### src/rtl/dpm_pkg.sv
// Shared types and helpers for the parametrised simple dual-port memory.
//   collision_e : same-address read/write policy selector
//   count_w     : width of the occupancy counter for a given address width
package dpm_pkg;

  typedef enum logic {
    WRITE_FIRST = 1'b0,
    READ_FIRST  = 1'b1
  } collision_e;

  // One extra bit so the counter can hold DEPTH itself.
  function automatic int unsigned count_w(input int unsigned addr_w);
    return addr_w + 1;
  endfunction

endpackage

### src/rtl/sdp_ram_core.sv
// Bare storage array with registered read and no reset, shaped for block RAM inference.
// Ports:
//   clk           clock
//   we/waddr/wdata write port
//   re/raddr      read port; rdata updates only on re and holds otherwise
//   rdata         registered read data (pre-write content on same-address access)
module sdp_ram_core #(
  parameter int unsigned DATA_W = 13,
  parameter int unsigned DEPTH  = 16,
  parameter int unsigned ADDR_W = $clog2(DEPTH)
) (
  input  logic              clk,
  input  logic              we,
  input  logic [ADDR_W-1:0] waddr,
  input  logic [DATA_W-1:0] wdata,
  input  logic              re,
  input  logic [ADDR_W-1:0] raddr,
  output logic [DATA_W-1:0] rdata
);

  logic [DATA_W-1:0] mem [DEPTH];

  // Write and registered read; callers keep both addresses in range.
  always_ff @(posedge clk) begin
    if (we) mem[waddr] <= wdata;
    if (re) rdata <= mem[raddr];
  end

endmodule

### src/rtl/sdp_mem_param.sv
// Parametrised simple dual-port memory with per-entry valid tracking,
// single-cycle clear, selectable collision policy, optional output register
// and occupancy count.
// Ports:
//   clk, rst_n          clock, asynchronous active-low reset
//   clr                 synchronous clear of all valid bits (drops a same-cycle write)
//   we, waddr, wdata    write port
//   re, raddr           read port
//   rdata, rvalid, rhit read result, one-cycle valid pulse, entry-was-valid flag
//   count               number of valid entries
module sdp_mem_param
  import dpm_pkg::*;
#(
  parameter int unsigned DATA_W    = 13,
  parameter int unsigned DEPTH     = 16,
  parameter int unsigned ADDR_W    = $clog2(DEPTH),
  parameter int unsigned OUT_REG   = 0,
  parameter collision_e  COLLISION = WRITE_FIRST
) (
  input  logic              clk,
  input  logic              rst_n,
  input  logic              clr,
  input  logic              we,
  input  logic [ADDR_W-1:0] waddr,
  input  logic [DATA_W-1:0] wdata,
  input  logic              re,
  input  logic [ADDR_W-1:0] raddr,
  output logic [DATA_W-1:0] rdata,
  output logic              rvalid,
  output logic              rhit,
  output logic [ADDR_W:0]   count
);

  localparam int unsigned      CNT_W   = count_w(ADDR_W);
  localparam int unsigned      AW1     = ADDR_W + 1;
  localparam logic [AW1-1:0]   DEPTH_A = AW1'(DEPTH);

  logic [DEPTH-1:0]  valid;
  logic              w_in;
  logic              r_in;
  logic              w_ok;
  logic              fwd;
  logic              hit_now;
  logic [DATA_W-1:0] core_q;

  // Stage-1 read pipeline: qualifiers captured at the read edge.
  logic              s1_valid;
  logic              s1_hit;
  logic              s1_fwd;
  logic [DATA_W-1:0] s1_fdata;
  logic [DATA_W-1:0] s1_data;

  assign w_in    = {1'b0, waddr} < DEPTH_A;
  assign r_in    = {1'b0, raddr} < DEPTH_A;
  assign w_ok    = we & ~clr & w_in;
  assign hit_now = r_in & valid[raddr];
  // Bypass only exists for write-first and only when the write really lands.
  assign fwd     = (COLLISION == WRITE_FIRST) & w_ok & re & (waddr == raddr);

  sdp_ram_core #(
    .DATA_W (DATA_W),
    .DEPTH  (DEPTH),
    .ADDR_W (ADDR_W)
  ) u_core (
    .clk   (clk),
    .we    (w_ok),
    .waddr (waddr),
    .wdata (wdata),
    .re    (re & r_in),
    .raddr (raddr),
    .rdata (core_q)
  );

  // Valid vector and occupancy count; clear wins over a same-cycle write.
  always_ff @(posedge clk or negedge rst_n) begin
    if (!rst_n) begin
      valid <= '0;
      count <= '0;
    end else if (clr) begin
      valid <= '0;
      count <= '0;
    end else if (w_ok) begin
      valid[waddr] <= 1'b1;
      if (!valid[waddr]) count <= count + CNT_W'(1);
    end
  end

  // Read qualifiers; held between reads so the result holds too.
  always_ff @(posedge clk or negedge rst_n) begin
    if (!rst_n) begin
      s1_valid <= 1'b0;
      s1_hit   <= 1'b0;
      s1_fwd   <= 1'b0;
      s1_fdata <= '0;
    end else begin
      s1_valid <= re;
      if (re) begin
        s1_hit   <= hit_now | fwd;
        s1_fwd   <= fwd;
        s1_fdata <= wdata;
      end
    end
  end

  // Invalid or out-of-range entries read as zero; core_q is don't-care then.
  assign s1_data = s1_fwd ? s1_fdata : (s1_hit ? core_q : '0);

  if (OUT_REG != 0) begin : g_oreg
    always_ff @(posedge clk or negedge rst_n) begin
      if (!rst_n) begin
        rvalid <= 1'b0;
        rhit   <= 1'b0;
        rdata  <= '0;
      end else begin
        rvalid <= s1_valid;
        if (s1_valid) begin
          rhit  <= s1_hit;
          rdata <= s1_data;
        end
      end
    end
  end else begin : g_noreg
    assign rvalid = s1_valid;
    assign rhit   = s1_hit;
    assign rdata  = s1_data;
  end

endmodule

### config.mk
export PLATFORM = asap7
export DESIGN_NAME = sdp_mem_param
export DESIGN_NICKNAME = d
export VERILOG_FILES = /design/src/rtl/dpm_pkg.sv /design/src/rtl/sdp_ram_core.sv /design/src/rtl/sdp_mem_param.sv
export SDC_FILE = /design/constraint.sdc
export NUM_CORES = 1
export LEC_CHECK = 0
export BUFFER_PORTS_ARGS = -buffer_cell BUFx2_ASAP7_75t_R
export CAP_MARGIN = 20
export CORE_MARGIN = 1.2
export CORE_UTILIZATION = 35
export CORNER = TC
export DETAILED_ROUTE_END_ITERATION = 6
export GPL_TIMING_DRIVEN = 0
export PLACE_DENSITY_LB_ADDON = 0.15
export SYNTH_ARGS = -nofsm -noshare
export SYNTH_HDL_FRONTEND = slang
export SYNTH_SLANG_ARGS = --single-unit
### constraint.sdc
# times in ps, capacitances in fF
create_clock -name clk -period 260 [get_ports clk]
set_clock_uncertainty 10 [all_clocks]
set_input_delay 26 -clock clk [delete_from_list [all_inputs] [get_ports clk]]
set_output_delay 26 -clock clk [all_outputs]
set_load 1 [all_outputs]
### asap7_excerpts/config.mk
# From asap7/config.mk (excerpt)
# The design's config.mk overrides what is set with ?=.
export DONT_USE_CELLS          = *x1p*_ASAP7* *xp*_ASAP7*
export DONT_USE_CELLS          += SDF* ICG*
export IO_PLACER_H             ?= M4
export IO_PLACER_V             ?= M5
export MIN_ROUTING_LAYER       ?= M2
export MIN_CLK_ROUTING_LAYER   ?= M4
export MAX_ROUTING_LAYER       ?= M7
### asap7_excerpts/tech.lef
# From asap7/lef/asap7_tech_1x_201209.lef (excerpt)
LAYER M1
  TYPE ROUTING ;
  DIRECTION VERTICAL ;
  PITCH 0.036 ;
  WIDTH 0.018 ;
END M1
LAYER M2
  TYPE ROUTING ;
  DIRECTION HORIZONTAL ;
  WIDTH 0.018 ;
  PITCH 0.045 0.036 ;
END M2
LAYER M3
  TYPE ROUTING ;
  DIRECTION VERTICAL ;
  PITCH 0.036 ;
  WIDTH 0.018 ;
END M3
LAYER M4
  TYPE ROUTING ;
  DIRECTION HORIZONTAL ;
  PITCH 0.048 ;
  WIDTH 0.024 ;
END M4
LAYER M5
  TYPE ROUTING ;
  DIRECTION VERTICAL ;
  PITCH 0.048 ;
  WIDTH 0.024 ;
END M5
LAYER M6
  TYPE ROUTING ;
  DIRECTION HORIZONTAL ;
  PITCH 0.064 ;
  WIDTH 0.032 ;
END M6
LAYER M7
  TYPE ROUTING ;
  DIRECTION VERTICAL ;
  PITCH 0.064 ;
  WIDTH 0.032 ;
  TYPE ROUTING ;
  DIRECTION VERTICAL ;
END M7
# From asap7/lef/asap7sc7p5t_28_R_1x_220121a.lef (excerpt)
SITE asap7sc7p5t
  CLASS CORE ;
  SIZE 0.054 BY 0.270 ;
END asap7sc7p5t
### asap7_excerpts/setRC.tcl
# From asap7/setRC.tcl (excerpt)
# kohm/um and fF/um, for estimates until the routed wires are extracted.
set_layer_rc -layer M2 -resistance 4.62311E-02 -capacitance 1.84542E-01
set_layer_rc -layer M3 -resistance 3.63251E-02 -capacitance 1.53955E-01
set_layer_rc -layer M4 -resistance 2.03083E-02 -capacitance 1.89434E-01
set_layer_rc -layer M5 -resistance 1.93005E-02 -capacitance 1.71593E-01
set_layer_rc -layer M6 -resistance 1.18619E-02 -capacitance 1.76146E-01
set_layer_rc -layer M7 -resistance 1.25311E-02 -capacitance 1.47030E-01
set_wire_rc -signal -resistance 3.23151E-02 -capacitance 1.73323E-01
set_wire_rc -clock -resistance 5.13971E-02 -capacitance 1.44549E-01
### asap7_excerpts/cells.lib
/* Excerpt of the cell library that the flow read, with its values unchanged. It holds, for a
   selection of cell families, the type with the most instances after synthesis of the first run. It
   also covers part of the worst setup path after layout of the first run. Some of that path's arcs
   have their delay table, in full. All files have the units and conditions of the first. Everything
   else is left out. */
/* asap7/lib/NLDM/asap7sc7p5t_AO_RVT_TT_nldm_211120.lib.gz */
library (asap7sc7p5t_AO_RVT_TT_nldm_211120) {
  delay_model : table_lookup;
  capacitive_load_unit (1,ff);
  leakage_power_unit : "1pW";
  time_unit : "1ps";
  voltage_unit : "1V";
  nom_temperature : 25;
  nom_voltage : 0.7;
  operating_conditions (PVT_0P7V_25C) {
    process : 1;
    temperature : 25;
    voltage : 0.7;
  }
  cell (AO21x1_ASAP7_75t_R) {
    area : 0.08748;
    leakage_power () {
      value : 121.333;
    }
    pin (Y) {
      direction : output;
      function : "(A1 * A2) + (B)";
      max_capacitance : 46.08;
    }
    pin (A1) {
      direction : input;
      capacitance : 0.556025;
      rise_capacitance : 0.556025;
      fall_capacitance : 0.547479;
    }
    pin (A2) {
      direction : input;
      capacitance : 0.57002;
      rise_capacitance : 0.57002;
      fall_capacitance : 0.56961;
    }
    pin (B) {
      direction : input;
      capacitance : 0.570737;
      rise_capacitance : 0.56451;
      fall_capacitance : 0.570737;
    }
  }
}
/* asap7/lib/NLDM/asap7sc7p5t_INVBUF_RVT_TT_nldm_220122.lib.gz */
library (asap7sc7p5t_INVBUF_RVT_TT_nldm_211120) {
  lu_table_template (delay_template_7x7_x1) {
    variable_1 : input_net_transition;
    variable_2 : total_output_net_capacitance;
  }
  cell (BUFx6f_ASAP7_75t_R) {
    area : 0.1458;
    pin (Y) {
      direction : output;
      function : "A";
      max_capacitance : 184.32;
      timing () {
        related_pin : "A";
        timing_sense : positive_unate;
        timing_type : combinational;
        cell_fall (delay_template_7x7_x1) {
          index_1 ("5, 10, 20, 40, 80, 160, 320");
          index_2 ("2.88, 5.76, 11.52, 23.04, 46.08, 92.16, 184.32");
          values ( \
            "15.8558, 18.1043, 21.8641, 28.5753, 41.4033, 66.7055, 117.228", \
            "17.6858, 19.9362, 23.7036, 30.4251, 43.2495, 68.5685, 119.083", \
            "21.2604, 23.4789, 27.2467, 33.9522, 46.7578, 72.028, 122.543", \
            "27.2737, 29.6023, 33.501, 40.2615, 53.0502, 78.4474, 128.971", \
            "35.5785, 38.1133, 42.1747, 49.1103, 61.9839, 87.2891, 137.748", \
            "46.8189, 49.6562, 54.0969, 61.3466, 74.2953, 99.6163, 150.213", \
            "62.2754, 65.5446, 70.569, 78.3292, 91.6669, 116.761, 167" \
          );
        }
      }
    }
    pin (A) {
      direction : input;
      capacitance : 1.20287;
      rise_capacitance : 1.20169;
      fall_capacitance : 1.20287;
    }
  }
}
/* asap7/lib/NLDM/asap7sc7p5t_SEQ_RVT_TT_nldm_220123.lib */
library (asap7sc7p5t_SEQ_RVT_TT_nldm_220123) {
  lu_table_template (delay_template_7x7) {
    variable_1 : input_net_transition;
    variable_2 : total_output_net_capacitance;
  }
  cell (DFFASRHQNx1_ASAP7_75t_R) {
    area : 0.37908;
    pin (QN) {
      direction : output;
      function : "IQN";
      max_capacitance : 46.08;
      timing () {
        related_pin : "CLK";
        timing_sense : non_unate;
        timing_type : rising_edge;
        cell_fall (delay_template_7x7) {
          index_1 ("5, 10, 20, 40, 80, 160, 320");
          index_2 ("0.72, 1.44, 2.88, 5.76, 11.52, 23.04, 46.08");
          values ( \
            "52.3163, 58.133, 67.2161, 80.6453, 102.26, 141.037, 216.121", \
            "54.0278, 59.8579, 68.9454, 82.3745, 103.994, 142.767, 217.848", \
            "57.3852, 63.2169, 72.3062, 85.7377, 107.359, 146.133, 221.215", \
            "63.0432, 68.8819, 77.9739, 91.4094, 113.046, 151.79, 226.828", \
            "71.2421, 77.1001, 86.1947, 99.6339, 121.274, 160.028, 235.072", \
            "82.509, 88.3227, 97.4044, 110.844, 132.466, 171.227, 246.26", \
            "97.6352, 103.419, 112.47, 125.896, 147.549, 186.348, 261.403" \
          );
        }
      }
    }
    pin (CLK) {
      direction : input;
      capacitance : 0.462899;
      rise_capacitance : 0.462899;
      fall_capacitance : 0.461096;
    }
    pin (D) {
      direction : input;
      capacitance : 0.561679;
      rise_capacitance : 0.561679;
      fall_capacitance : 0.558755;
    }
    pin (RESETN) {
      direction : input;
      capacitance : 0.73979;
      rise_capacitance : 0.73979;
      fall_capacitance : 0.737324;
    }
    pin (SETN) {
      direction : input;
      capacitance : 1.07945;
      rise_capacitance : 1.07724;
      fall_capacitance : 1.07945;
    }
    ff (IQN,IQNN) {
      clear : "!SETN";
      clocked_on : "CLK";
      next_state : "!D";
      preset : "!RESETN";
    }
  }
  cell (DFFHQNx1_ASAP7_75t_R) {
    area : 0.2916;
    leakage_power () {
      value : 229.737;
    }
    pin (QN) {
      direction : output;
      function : "IQN";
      max_capacitance : 46.08;
    }
    pin (CLK) {
      direction : input;
      capacitance : 0.474736;
      rise_capacitance : 0.474467;
      fall_capacitance : 0.474736;
    }
    pin (D) {
      direction : input;
      capacitance : 0.558822;
      rise_capacitance : 0.558822;
      fall_capacitance : 0.555706;
    }
    ff (IQN,IQNN) {
      clocked_on : "CLK";
      next_state : "!D";
    }
  }
}
/* asap7/lib/NLDM/asap7sc7p5t_SIMPLE_RVT_TT_nldm_211120.lib.gz */
library (asap7sc7p5t_SIMPLE_RVT_TT_nldm_211120) {
  cell (NAND2x1_ASAP7_75t_R) {
    area : 0.08748;
    leakage_power () {
      value : 91.2355;
    }
    pin (Y) {
      direction : output;
      function : "(!A) + (!B)";
      max_capacitance : 46.08;
    }
    pin (A) {
      direction : input;
      capacitance : 0.990183;
      rise_capacitance : 0.990183;
      fall_capacitance : 0.953971;
    }
    pin (B) {
      direction : input;
      capacitance : 0.990331;
      rise_capacitance : 0.988843;
      fall_capacitance : 0.990331;
    }
  }
  cell (NOR2x1_ASAP7_75t_R) {
    area : 0.08748;
    leakage_power () {
      value : 82.0628;
    }
    pin (Y) {
      direction : output;
      function : "(!A * !B)";
      max_capacitance : 46.08;
    }
    pin (A) {
      direction : input;
      capacitance : 1.00136;
      rise_capacitance : 0.963743;
      fall_capacitance : 1.00136;
    }
    pin (B) {
      direction : input;
      capacitance : 1.01718;
      rise_capacitance : 1.01718;
      fall_capacitance : 1.01471;
    }
  }
}
# Word level (Yosys, flattened, before mapping)
# Memory sizes are Yosys's and may differ from the RTL's. A register that Yosys moved wholly into a read port is not among the register bits.
# Index checks and enable logic that the tools add are counted.
# Widths: inputs -> output; s select.
totals:
  word_cells: 37
  n_memories: 1
  ff_bits: 37
  ramBits: 208
  input_bits: 26
classes:
  bitwise: 6
  n_reduce_logical: 3
  eq_ne: 2
  n_mux: 15
  n_addsub: 1
  n_lt_le_gt_ge: 3
mem_list:
  columns: ["name", "words", "word_bits", "read_ports", "rd_clocked_by_memory_dff", "wr", "line", "rtl"]
  rows:
  - ["u_core.mem", 16, 13, 1, 1, 1, "sdp_ram_core.sv:21", "logic [DATA_W-1:0] mem [DEPTH];"]
ops:
  columns: ["op", "count"]
  rows:
  - ["$mux 16", 2]
  - ["$mux 13", 2]
  - ["$or 16x16->16", 1]
  - ["$mux 5", 3]
  - ["$lt 4x5->1 const B", 2]
  - ["$bmux 1 s4", 2]
  - ["$add 5x1->5 const B", 1]
  - ["$mux 1", 5]
  - ["$demux 1 s4", 1]
  - ["$eq 4x4->1", 1]
  - ["$ge 4x1->1 const B", 1]
  - ["$and 1x1->1", 3]
  - ["$ne 2x2->1 const B", 1]
  - ["$reduce_and 2->1", 1]
  - ["$reduce_bool 2->1", 1]
  - ["$logic_and 1x1->1", 1]
  - ["$not 1->1", 1]
  - ["$or 1x1->1", 1]

# Depth between registers and ports, before layout
# Gate-level depths: netlist of the first run.
logic_depth:
  depth_word: 7
  depth_mapped: 9
  mapped_depth_nobuf: 6

# Hierarchy
# A second synthesis of the first run with hierarchy kept.
unflattened:
  hier_cells: 1361
  hier_area_um2: 178.459
by_module_without_submodules:
  columns: ["mod", "area_each_um2", "cells_each", "instances"]
  rows:
  - ["sdp_ram_core", 146.033, 1125, 1]
  - ["sdp_mem_param", 32.426, 236, 1]

# Worst setup path after synthesis of the first run
# Ideal clock, no wire load.
synth_timing:
  path_type: "reg2reg"
  startpoint: "reg valid[15]"
  endpoint: "reg count[1]"
  arrival_time_ps: 221.8
  path_slack_ps: 8.5
  setup_ps: 19.7
  path_buffers: 0
  stages_incl_launch_ff: 7
  required_time_ps: 230.3
  cell_sequence: "DFFASRHQNx1 > NAND2x1 > OA211x2 > OAI21x1 > AND4x2 > AO21x1 > AND3x2"
synth_between:
  elab_chain_cells: 4
synth_rtl:
  columns: ["element", "line", "rtl"]
  rows:
  - ["start, declared", "sdp_mem_param.sv:38", "logic [DEPTH-1:0] valid;"]
  - ["start signal, assigned", "sdp_mem_param.sv:77", "valid <= '0;"]
  - ["start signal, assigned", "sdp_mem_param.sv:80", "valid <= '0;"]
  - ["start signal, assigned by index", "sdp_mem_param.sv:83", "valid[waddr] <= 1'b1;"]
  - ["$bmux 1 s4", "sdp_mem_param.sv:84", "if (!valid[waddr]) count <= count + CNT_W'(1);"]
  - ["$mux 1 (not written as such)", "sdp_mem_param.sv:84", null]
  - ["$ne 2x2->1 (no source line)", null, null]
  - ["$reduce_and 2->1 (no source line)", null, null]
  - ["end signal, assigned", "sdp_mem_param.sv:84", null]
  - ["end, declared", "sdp_mem_param.sv:31", "output logic [ADDR_W:0] count"]
# Every way passes these cells. The select of a mux whose other input is x is not followed.
# A chain may end at the register's enable or synchronous reset.

# Final worst setup path of the first run
layout_timing:
  startpoint: "reg s1_fwd"
  endpoint: "out rdata[9]"
layout_between:
  elab_chain_cells: 1
layout_rtl:
  columns: ["element", "line", "rtl"]
  rows:
  - ["start, declared", "sdp_mem_param.sv:49", "logic s1_fwd;"]
  - ["start signal, assigned", "sdp_mem_param.sv:99", "s1_fwd <= fwd;"]
  - ["$mux 13", "sdp_mem_param.sv:106", "assign s1_data = s1_fwd ? s1_fdata : (s1_hit ? core_q : '0);"]
  - ["end, declared", "sdp_mem_param.sv:28", "output logic [DATA_W-1:0] rdata,"]
# Every way passes these cells.

# Use of the excerpt's cells after synthesis of the first run
synth_cells_by_type:
  columns: ["cell", "count", "total_area_um2"]
  rows:
  - ["DFFHQNx1", 221, 64.444]
  - ["AO21x1", 210, 18.371]
  - ["NAND2x1", 170, 14.872]
  - ["NOR2x1", 161, 14.084]
  - ["DFFASRHQNx1", 37, 14.026]
  - ["BUFx6f", 13, 1.895]
  - ["other types (34)", 580, 52.925]
  - ["all cells", 1392, 180.617]

# Cell delays on the worst setup path of the routed design of the first run
# Loads are pin plus wire capacitance. Wire resistance can move a delay away from a plain table lookup.
layout_path_start:
  path_type: "reg2out"
  launch_clock_arrival_ps: 84.3
layout_path_arcs:
  columns: ["cell", "arc", "edges", "wire_delay_in_ps", "input_slew_ps", "load_fF", "arc_delay_ps", "out_arrival_ps"]
  rows:
  - ["DFFASRHQNx1", "CLK to QN", "rise to fall", 0.0, 15.5, 1.34, 60.8, 145.2]
  - ["BUFx6f", "A to Y", "fall to fall", 0.1, 26.6, 4.20, 24.2, 169.5]
  - ["NAND2x2", "B to Y", "fall to rise", 0.3, 10.2, 4.74, 16.9, 186.7]
  - ["BUFx6f", "A to Y", "rise to rise", 0.8, 28.9, 6.69, 24.8, 212.3]
  - ["OAI22x1", "B2 to Y", "rise to fall", 0.6, 15.0, 1.25, 13.1, 226.0]
  - ["BUFx3", "A to Y", "fall to fall", 0.2, 23.1, 1.16, 22.5, 248.7]
layout_path_end:
  arrival_time_ps: 248.8
  required_time_ps: 224.0
  path_slack_ps: -24.8

==> results of run 1 <==
-- worst min path at each step --
stage / start / endpoint / slack (ps) / cells past startpoint
after floorplan: rst_n / count[0]$_DFFE_PN0P_ / -5 / 0
after global placement: re / rvalid$_DFF_PN0_ / 23 / 1
after detailed placement: re / rvalid$_DFF_PN0_ / 23 / 1
after CTS: waddr[0] / s1_fwd$_DFFE_PN0P_ / 1 / 5
after global routing: waddr[0] / s1_fwd$_DFFE_PN0P_ / 6 / 5
final: rst_n / count[0]$_DFFE_PN0P_ / 5 / 4
-- cell families (layout without fill, tap and decap cells) --
logic type | Yosys count | count (layout)
AO/OA/AOI/OAI | 441 | 441
AND/OR/NAND/NOR | 432 | 432
flip-flops | 258 | 258
buffers and inverters | 258 | 389
XOR/XNOR | 2 | 2
other | 1 | 37
-- cells in the mapped netlist (all sizes together) --
| master | number |
|---|---|
| OAI21 | 8 |
| OA22 | 1 |
| AND4 | 3 |
| AND2 | 24 |
| NAND2 | 172 |
| OR3 | 58 |
| AO32 | 1 |
| TIEHI | 1 |
| BUF | 108 |
| DFFHQN | 221 |
| OA221 | 1 |
| OA21 | 67 |
| OR4 | 2 |
| INV | 150 |
| AO21 | 220 |
| NAND3 | 1 |
| NOR3 | 1 |
| AO221 | 2 |
| AO22 | 1 |
| AND3 | 9 |
| NOR2 | 162 |
| OA211 | 125 |
| DFFASRHQN | 37 |
| OAI22 | 13 |
| XOR2 | 2 |
| AOI22 | 2 |
-- per-layer routing --
| layer | vias to the layer above | share of wire, % | GRT usage [%] |
|---|---|---|---|
| M1 | 4872 | - | - |
| M2 | 7376 | 43 | 23.2 |
| M3 | 675 | 47 | 18.6 |
| M4 | 63 | 8.5 | 2.14 |
| M5 | 0 | 1.3 | 1.06 |
| M6 | 0 | 0 | 0 |
| M7 | - | 0 | 0 |
-- state kept, by name (all words and copies together), names as in the netlist --
name and count:
s1_fwd 1, u_core.mem 208, rhit 1, valid 16
s1_fdata 13, rvalid 1, u_core.rdata 13, count 5
-- stage by stage --
stage | area [µm²] | util [%] | hold WS (ps) | setup slack, ps | total power (µW)
detailed placement | 190 | 37.5 | 22.9 | -54.4 | 2510
global placement | 190 | 37.5 | 22.8 | -54.1 | 2510
finish | 202 | 39.8 | 5.21 | -24.8 | 3420
global route | 202 | 39.8 | 5.56 | -33.8 | 3510
floorplan | 182 | - | -5.16 | 8.50 | 2390
CTS | 201 | 39.7 | 1.10 | -29.5 | 3430
-- area by class of cell --
cell class	instances	area share (%)
clock inverters	3	0.231
repair buffers	102	3.95
inverters	150	3.31
plain buffers	108	5.59
flip-flops and latches	258	38.9
well taps	166	2.40
multi-input cells	875	41.8
tie cells	37	0.802
clock buffers	26	2.96
-- timing repair --
| action | CTS | global route |
|---|---|---|
| gates resized for setup | 25 | 1 |
| pin swaps | 10 | 7 |
| hold buffers | 47 | 0 |
| setup buffers | 11 | 3 |
| cloned | 1 | 0 |
| endpoints found under the hold margin | 162 | 0 |
| setup endpoints to repair | 16 | 17 |
-- power by group through the flow --
stage                     combinational, µW  clock (µW)  sequential [µW]
after global routing                    865         950             1700
final                                   825         904             1690
after detailed placement                790           0             1720
after CTS                               822         914             1690
after floorplan                         681           0             1710
after global placement                  787           0             1720
-- worst max-delay path: stages, from the launching register on --
cell and delay, ps:
DFFASRHQNx1 61, BUFx6f 24, NAND2x2 17, BUFx6f 25, OAI22x1 13, BUFx3 23
==> reports/metrics.yaml, run 1 <==
portBuffers: 40
finalCriticalPeriod_ps: 285
cts.clk_slew.worst_paths_ps: 17
die_h_um: 25.1
dr.first_iter.drc_count: 316
synthToLayoutAreaGrowth_pct: 11.7
min_period_over_period_pct: 110
hold_path.class: "in -> async"
yosys.area_share.simple_pct: 21.7
syn_avg_cell_area_um2: 0.130
synthXorXnorAreaFrac_pct: 0.178
core_area_um2: 507
setup_ws_ps: -24.8
synthAdderAreaFrac_pct: 0
clockBufferDepth: 3
power_density_mw_per_mm2: 16900
fill_cells: 2525
violations: "negative setup slack"
die_area_um2: 631
synth_comb_area_leader: "compound AO/OA/AOI/OAI gates"
drc: 0
p_seq_share_pct: 49.4
rsz0062_at_grt: "yes"
synth_cells: 1392
vias: 12986
crit_type: "reg -> out"
ff_latch_area_um2: 78.5
wl_per_cell_um: 2.90
cap_violations: 0
fin_tns_setup_ps: -278
switching_share_pct: 27.9
power.switching_uw: 954
cts_tree: "built"
syn_area_um2: 181
cp_max_fo: 5
start_util_pct: 35.6
routed-wl-m3_um: 2360
layout_commonest_cell: "DFFHQNx1"
critPathLaunchType: "flip-flop"
arrival_ps: 249
fin_nets: 1575
drtAntennaViolNets: 0
placed_cells: 1634
rows: 83
setup_violations: 14
crit_start: "s1_fwd$_DFFE_PN0P_"
layout-drive-gt1-share_pct: 30.9
cts-root-buf: "BUFx8"
p_leak_uw: 0.165
max_slew.worst_pin.slew_ps: 173
ys_seq_elements: 258
multi_input_area_um2: 84.4
ys.warnings.count: 1
die_w_um: 25.1
synth_top_area_cell: "DFFHQNx1"
dp_hpwl_um: 3430
p_comb_share_pct: 24.1
diodes: 0
stdcell_count: 1725
gp_congestion: 0.576
clkPwrFrac_pct: 26.5
grt_pass1_wl_um: 7140
synth_top_area_share_pct: 35.7
synth_area_leaders: "DFFHQNx1, AO21x1, NAND2x1"
layout_common_cells: "DFFHQNx1, AO21x1, NAND2x1"
r2r_end: "count[3]$_DFFE_PN0P_"
p_int_uw: 2460
crit_required_ps: 224
status: "complete, but fails checks"
yosys.cell_types.count: 40
relSlewSlack_pct: 45.9
cp-end-kind: "primary output"
maxSlewViolCount: 0
fmax_mhz: 3510
setup.worst_path.end: "rdata[9]"
synth_compound_area_share_pct: 24.8
rrSetupSlack_ps: -0.3
route.m4.wl_um: 425
grt_pass1_vias: 11410
vias_per_cell: 7.53
routed_wl_um: 5010
irDropWorstVdd_mv: 6.10
cts-buffers-inserted: 17
h-tree-depth: 1
reg2reg_from: "valid[5]$_DFFE_PN0P_"
grt_util_all_layers_pct: 9.27
firstDrtPassIters: 4
clk_latency_ps: 87
cts_sinks: 258
overflow: 0
synth-seq-area-share_pct: 43.4
wl_m2_um: 2160
grt_max_degree: 38
final-hold-violation-count: 0
rr_worst_depth: 6
io_pins: 46
No activity file was read; power rests on OpenSTA's default activity.
==> inputs of run 2 (changes only) <==
--- a/config.mk
+++ b/config.mk
@@ -13,6 +13,7 @@
 export DETAILED_ROUTE_END_ITERATION = 6
 export GPL_TIMING_DRIVEN = 0
 export PLACE_DENSITY_LB_ADDON = 0.15
+export SKIP_CTS_REPAIR_TIMING = 1
 export SYNTH_ARGS = -nofsm -noshare
 export SYNTH_HDL_FRONTEND = slang
 export SYNTH_SLANG_ARGS = --single-unit
==> run 2 against run 1 <==
  * Register-to-register slack worse by 2 ps
  * Flip-flop and latch count stayed put
  * First-iteration DRC count is 8.5% higher
  * Utilization is 0.086 points lower
  * Sequential share of layout area is 0.084 points higher
  * Largest power group unchanged
  * Clock power hardly changed
  * Combinational power hardly changed
  * The flow still finishes with violations (negative setup slack)
==> reports/metrics.yaml, run 2 (synthesis gave the netlist of run 1 again) <==
die_h_um: 25.1  # unchanged
cts_sinks: 258  # unchanged
min_period_over_period_pct: 111  # +1.8 points
cts-buffers-inserted: 17  # unchanged
grt_pass1_vias: 11089  # -2.8%
crit_chain: "BUFx6f -> NAND2x2 -> BUFx6f -> OAI22x1 -> BUFx3"
ff_latch_area_um2: 78.5  # unchanged
vias: 12926  # -0.46%
final-hold-violation-count: 0  # unchanged
fin_nets: 1571  # -0.25%
drc: 0  # unchanged
cap_violations: 0  # unchanged
largestRegisters: "u_core.mem (208), valid (16)"
power_density_mw_per_mm2: 17000  # +0.18%
top_register: "u_core.mem"
layout-drive-gt1-share_pct: 30.7  # -0.18 points
critPathBufInv: 3  # unchanged
critPathLaunchType: "flip-flop"
clockBufferDepth: 3  # unchanged
multi_input_area_um2: 84.4  # unchanged
cts_tree: "built"
die_area_um2: 631  # unchanged
firstDrtPassIters: 4  # unchanged
io_pins: 46  # unchanged
wl_per_cell_um: 2.90  # -0.11%
hold_path.class: "in -> reg"
overflow: 0  # unchanged
cts-root-buf: "BUFx8"
max_slew.worst_pin.slew_ps: 168  # -4.96 ps
cp-end-kind: "primary output"
crit_family: "buffers and inverters"
diodes: 0  # unchanged
start_util_pct: 35.6  # unchanged
crit_type: "reg -> out"
violations: "negative setup slack"
finalCriticalPeriod_ps: 289  # +4.69 ps
status: "complete, but fails checks"
post-route-util_pct: 39.7  # -0.086 points
drtAntennaViolNets: 0  # unchanged
rr_worst_depth: 6  # unchanged
grt_util_all_layers_pct: 8.85  # -0.42 points
relSlewSlack_pct: 47.4  # +1.6 points
cp.depth: 5  # unchanged
dp_hpwl_um: 3430  # unchanged
setup_violations: 15  # +1
routed_wl_um: 4990  # -0.34%
grt_pass1_wl_um: 6870  # -3.8%
setup_ws_ps: -29.5  # -4.69 ps
crit_required_ps: 224  # about the same
irDropWorstVdd_mv: 6.11  # +0.21%
core_area_um2: 507  # unchanged
synthToLayoutAreaGrowth_pct: 11.4
fmax_mhz: 3450  # -1.6%
vias_per_cell: 7.51  # -0.23%
p_total_uw: 3410  # about the same
grt_max_degree: 38  # unchanged
die_w_um: 25.1  # unchanged
largest_register_ffs: 208  # unchanged
layout_common_cells: "DFFHQNx1, AO21x1, NAND2x1"
cpPeakStageDelay_ps: 61  # about the same
cpMaxStageDelayCell: "DFFASRHQNx1"
layout_commonest_cell: "DFFHQNx1"
h-tree-depth: 1  # unchanged
portBuffers: 40  # unchanged
arrival_ps: 253  # +5 ps
p_leak_uw: 0.163  # -0.76%
cp_max_fo: 5  # unchanged
rows: 83  # unchanged
fill_cells: 2520  # -0.20%
crit_path_frequent_cell: "BUFx6f"
dr.first_iter.drc_count: 343  # +8.5%
maxSlewViolCount: 0  # unchanged
gp_congestion: 0.576  # unchanged
whs_path_depth: 5
cts.clk_slew.worst_paths_ps: 17  # about the same
clk_latency_ps: 87  # about the same
rsz0062_at_grt: "yes"
## run 2: cell types whose count changed in the layout (fill, tap and decap cells not counted)
cell	change
BUFx3	-5
BUFx2	+2
BUFx6f	-1
## run 2: layer usage
metal | track usage (%) | wire, µm | up-vias
M6 | 0 | 0 | 0
M5 | 1.07 | 61 | 0
M3 | 17.8 | 2360 | 674
M2 | 22.3 | 2140 | 7338
M7 | 0 | 0 | -
M4 | 1.78 | 424 | 50
M1 | - | - | 4864
## run 2: where the power goes
part | internal (µW) | switching, µW
registers | 1510 | 181
logic | 481 | 343
clock network | 474 | 429
total | 2460 | 953
## run 2: worst paths after layout
check                                 startpoint                      end  slack (ps)
setup reg to reg           valid[10]$_DFFE_PN0P_     count[3]$_DFFE_PN0P_          -3
hold reg to reg             valid[0]$_DFFE_PN0P_     valid[0]$_DFFE_PN0P_          53
hold / removal                          waddr[3]       s1_fwd$_DFFE_PN0P_           2
max in group asynchronous                  rst_n  s1_fdata[6]$_DFFE_PN0P_         193
min in group asynchronous                  rst_n     count[1]$_DFFE_PN0P_           2
setup / recovery              s1_fwd$_DFFE_PN0P_                 rdata[9]         -29
## run 2: layout make-up
class,count,area share (%)
Sequential cell,258,39.0
Buffer,108,5.59
Tie cell,37,0.804
Clock inverter,3,0.232
Clock buffer,26,2.97
Multi-Input combinational cell,875,41.9
Tap cell,166,2.41
Inverter,150,3.32
Timing Repair Buffer,98,3.75
## run 2: per-stage QoR
step,cell area [µm²],TNS [ps],std cells,setup WS (ps),hold slack [ps]
detailed placement,190,-1186,1634,-54.4,22.9
global placement,190,-1298,1634,-54.1,22.8
global route,201,-476,1721,-37.7,1.17
CTS,196,-1012,1663,-88.9,-71.2
finish,201,-347,1721,-29.5,1.81
floorplan,182,0,1428,8.50,-5.16
## run 2: worst min-delay path, stage by stage
cell and delay (ps):
BUFx2 14, BUFx6f 18, XOR2x2 24, OR4x1 17, OAI21x1 9
==> inputs of run 3 (changes only) <==
--- a/config.mk
+++ b/config.mk
@@ -12,6 +12,7 @@
 export CORNER = TC
 export DETAILED_ROUTE_END_ITERATION = 6
 export GPL_TIMING_DRIVEN = 0
+export HOLD_SLACK_MARGIN = 6.0
 export PLACE_DENSITY_LB_ADDON = 0.15
 export SKIP_CTS_REPAIR_TIMING = 1
 export SYNTH_ARGS = -nofsm -noshare
==> run 3 against run 2 <==
  * The flow still finishes with violations (negative setup slack)
  * Global-route usage is the same
  * Combinational power about the same
  * First-iteration DRC count grew 6.7%
  * Critical endpoint unchanged
  * Largest cell class unchanged
  * Largest power group unchanged
==> reports/metrics.yaml, run 3 (synthesis gave the netlist of run 1 again) <==
wl_m2_um: 2130  # -0.47%
violations: "negative setup slack"
p_total_uw: 3420  # about the same
grt_util_all_layers_pct: 8.85  # unchanged
drtAntennaViolNets: 0  # unchanged
h-tree-depth: 1  # unchanged
start_util_pct: 35.6  # unchanged
routed-wl-m3_um: 2350  # -0.34%
hold_path.class: "in -> reg"
top_register: "u_core.mem"
die_area_um2: 631  # unchanged
wl_per_cell_um: 2.89  # -0.16%
cts.clk_slew.worst_paths_ps: 18  # about the same
dr.first_iter.drc_count: 366  # +6.7%
crit_start: "s1_fwd$_DFFE_PN0P_"
firstDrtPassIters: 4  # unchanged
clockBufferDepth: 3  # unchanged
fin_tns_setup_ps: -359  # -11.2 ps
vias_per_cell: 7.49  # -0.25%
rsz0062_at_grt: "yes"
cp-end-kind: "primary output"
setup_violations: 15  # unchanged
setup_ws_ps: -29.9  # -0.412 ps
cts_sinks: 258  # unchanged
p_leak_uw: 0.164  # +0.13%
fin_nets: 1573  # +0.13%
critPathLaunchType: "flip-flop"
crit_required_ps: 224  # about the same
status: "complete, but fails checks"
die_h_um: 25.1  # unchanged
top_layer: "M5"
clk_latency_ps: 87  # about the same
rows: 83  # unchanged
r2r_end: "count[3]$_DFFE_PN0P_"
layout_common_cells: "DFFHQNx1, AO21x1, NAND2x1"
vias: 12909  # -0.13%
cts-buffers-inserted: 17  # unchanged
drc: 0  # unchanged
arrival_ps: 254  # about the same
cap_violations: 0  # unchanged
setup.worst_path.end: "rdata[9]"
die_w_um: 25.1  # unchanged
largest_register_ffs: 208  # unchanged
routed_wl_um: 4990  # about the same
route.m4.wl_um: 436  # +2.8%
cts-root-buf: "BUFx8"
final-hold-violation-count: 0  # unchanged
max_slew.worst_pin.slew_ps: 167  # -0.972 ps
core_area_um2: 507  # unchanged
io_pins: 46  # unchanged
portBuffers: 40  # unchanged
maxSlewViolCount: 0  # unchanged
whs_path_depth: 4  # -1
rrSetupSlack_ps: -6  # -3 ps
grt_pass1_vias: 11089  # unchanged
reg2reg_from: "valid[10]$_DFFE_PN0P_"
diodes: 0  # unchanged
synthToLayoutAreaGrowth_pct: 11.5  # about the same
layout-drive-gt1-share_pct: 30.8  # +0.089 points
crit_type: "reg -> out"
min_period_over_period_pct: 112  # +0.16 points
overflow: 0  # unchanged
dp_hpwl_um: 3430  # unchanged
layout_commonest_cell: "DFFHQNx1"
largestRegisters: "u_core.mem (208), valid (16)"
irDropWorstVdd_mv: 6.09  # -0.37%
rr_worst_depth: 6  # unchanged
cp_max_fo: 5  # unchanged
fmax_mhz: 3450  # -0.14%
gp_congestion: 0.576  # unchanged
relSlewSlack_pct: 47.7  # +0.30 points
cts_tree: "built"
grt_pass1_wl_um: 6870  # unchanged
finalCriticalPeriod_ps: 290  # +0.411 ps
grt_max_degree: 38  # unchanged
power_density_mw_per_mm2: 17000  # about the same
run 3: cell count changes in the layout (fill, tap and decap cells not counted):
| cell | previous run | this run |
|---|---|---|
| BUFx2 | 141 | 143 |
run 3: worst min-delay path by stage:
stage / start / to / slack [ps]
final: wdata[9] / s1_fdata[9]$_DFFE_PN0P_ / 9
after global routing: wdata[5] / s1_fdata[5]$_DFFE_PN0P_ / 6
after CTS: re / rvalid$_DFF_PN0_ / -71
after detailed placement: re / rvalid$_DFF_PN0_ / 23
after global placement: re / rvalid$_DFF_PN0_ / 23
after floorplan: rst_n / count[0]$_DFFE_PN0P_ / -5
run 3: report_power, final:
group          switching (µW)  internal, µW
clock network             430           474
logic                     343           481
registers                 181          1510
total                     953          2460
run 3: layout make-up:
cell class	instances	area (µm²)
fillers	2520	306
multi-input cells	875	84.4
flip-flops and latches	258	78.5
plain buffers	108	11.3
repair buffers	100	7.68
inverters	150	6.68
clock buffers	26	5.98
well taps	166	4.84
tie cells	37	1.62
clock inverters	3	0.467
run 3: stage by stage:
stage	setup slack, ps	util, %	instances	hold WS, ps	instance area (µm²)
after global placement	-54.1	37.5	1634	22.8	190
after detailed placement	-54.4	37.5	1634	22.9	190
final	-29.9	39.7	1723	8.81	201
after global routing	-37.7	39.7	1723	6.39	201
after CTS	-88.9	38.7	1663	-71.2	196
after floorplan	8.50	-	1428	-5.16	182
run 3: per-layer routing:
layer	global-route usage, %	vias to the layer above
M1	-	4868
M2	22.3	7305
M3	17.8	672
M4	1.78	64
M5	1.07	0
M6	0	0
M7	0	-
run 3: critical path: stages, from the launching register on:
cell and delay, ps:
DFFASRHQNx1 61, BUFx6f 25, NAND2x2 19, BUFx6f 26, OAI22x1 13, BUFx3 22
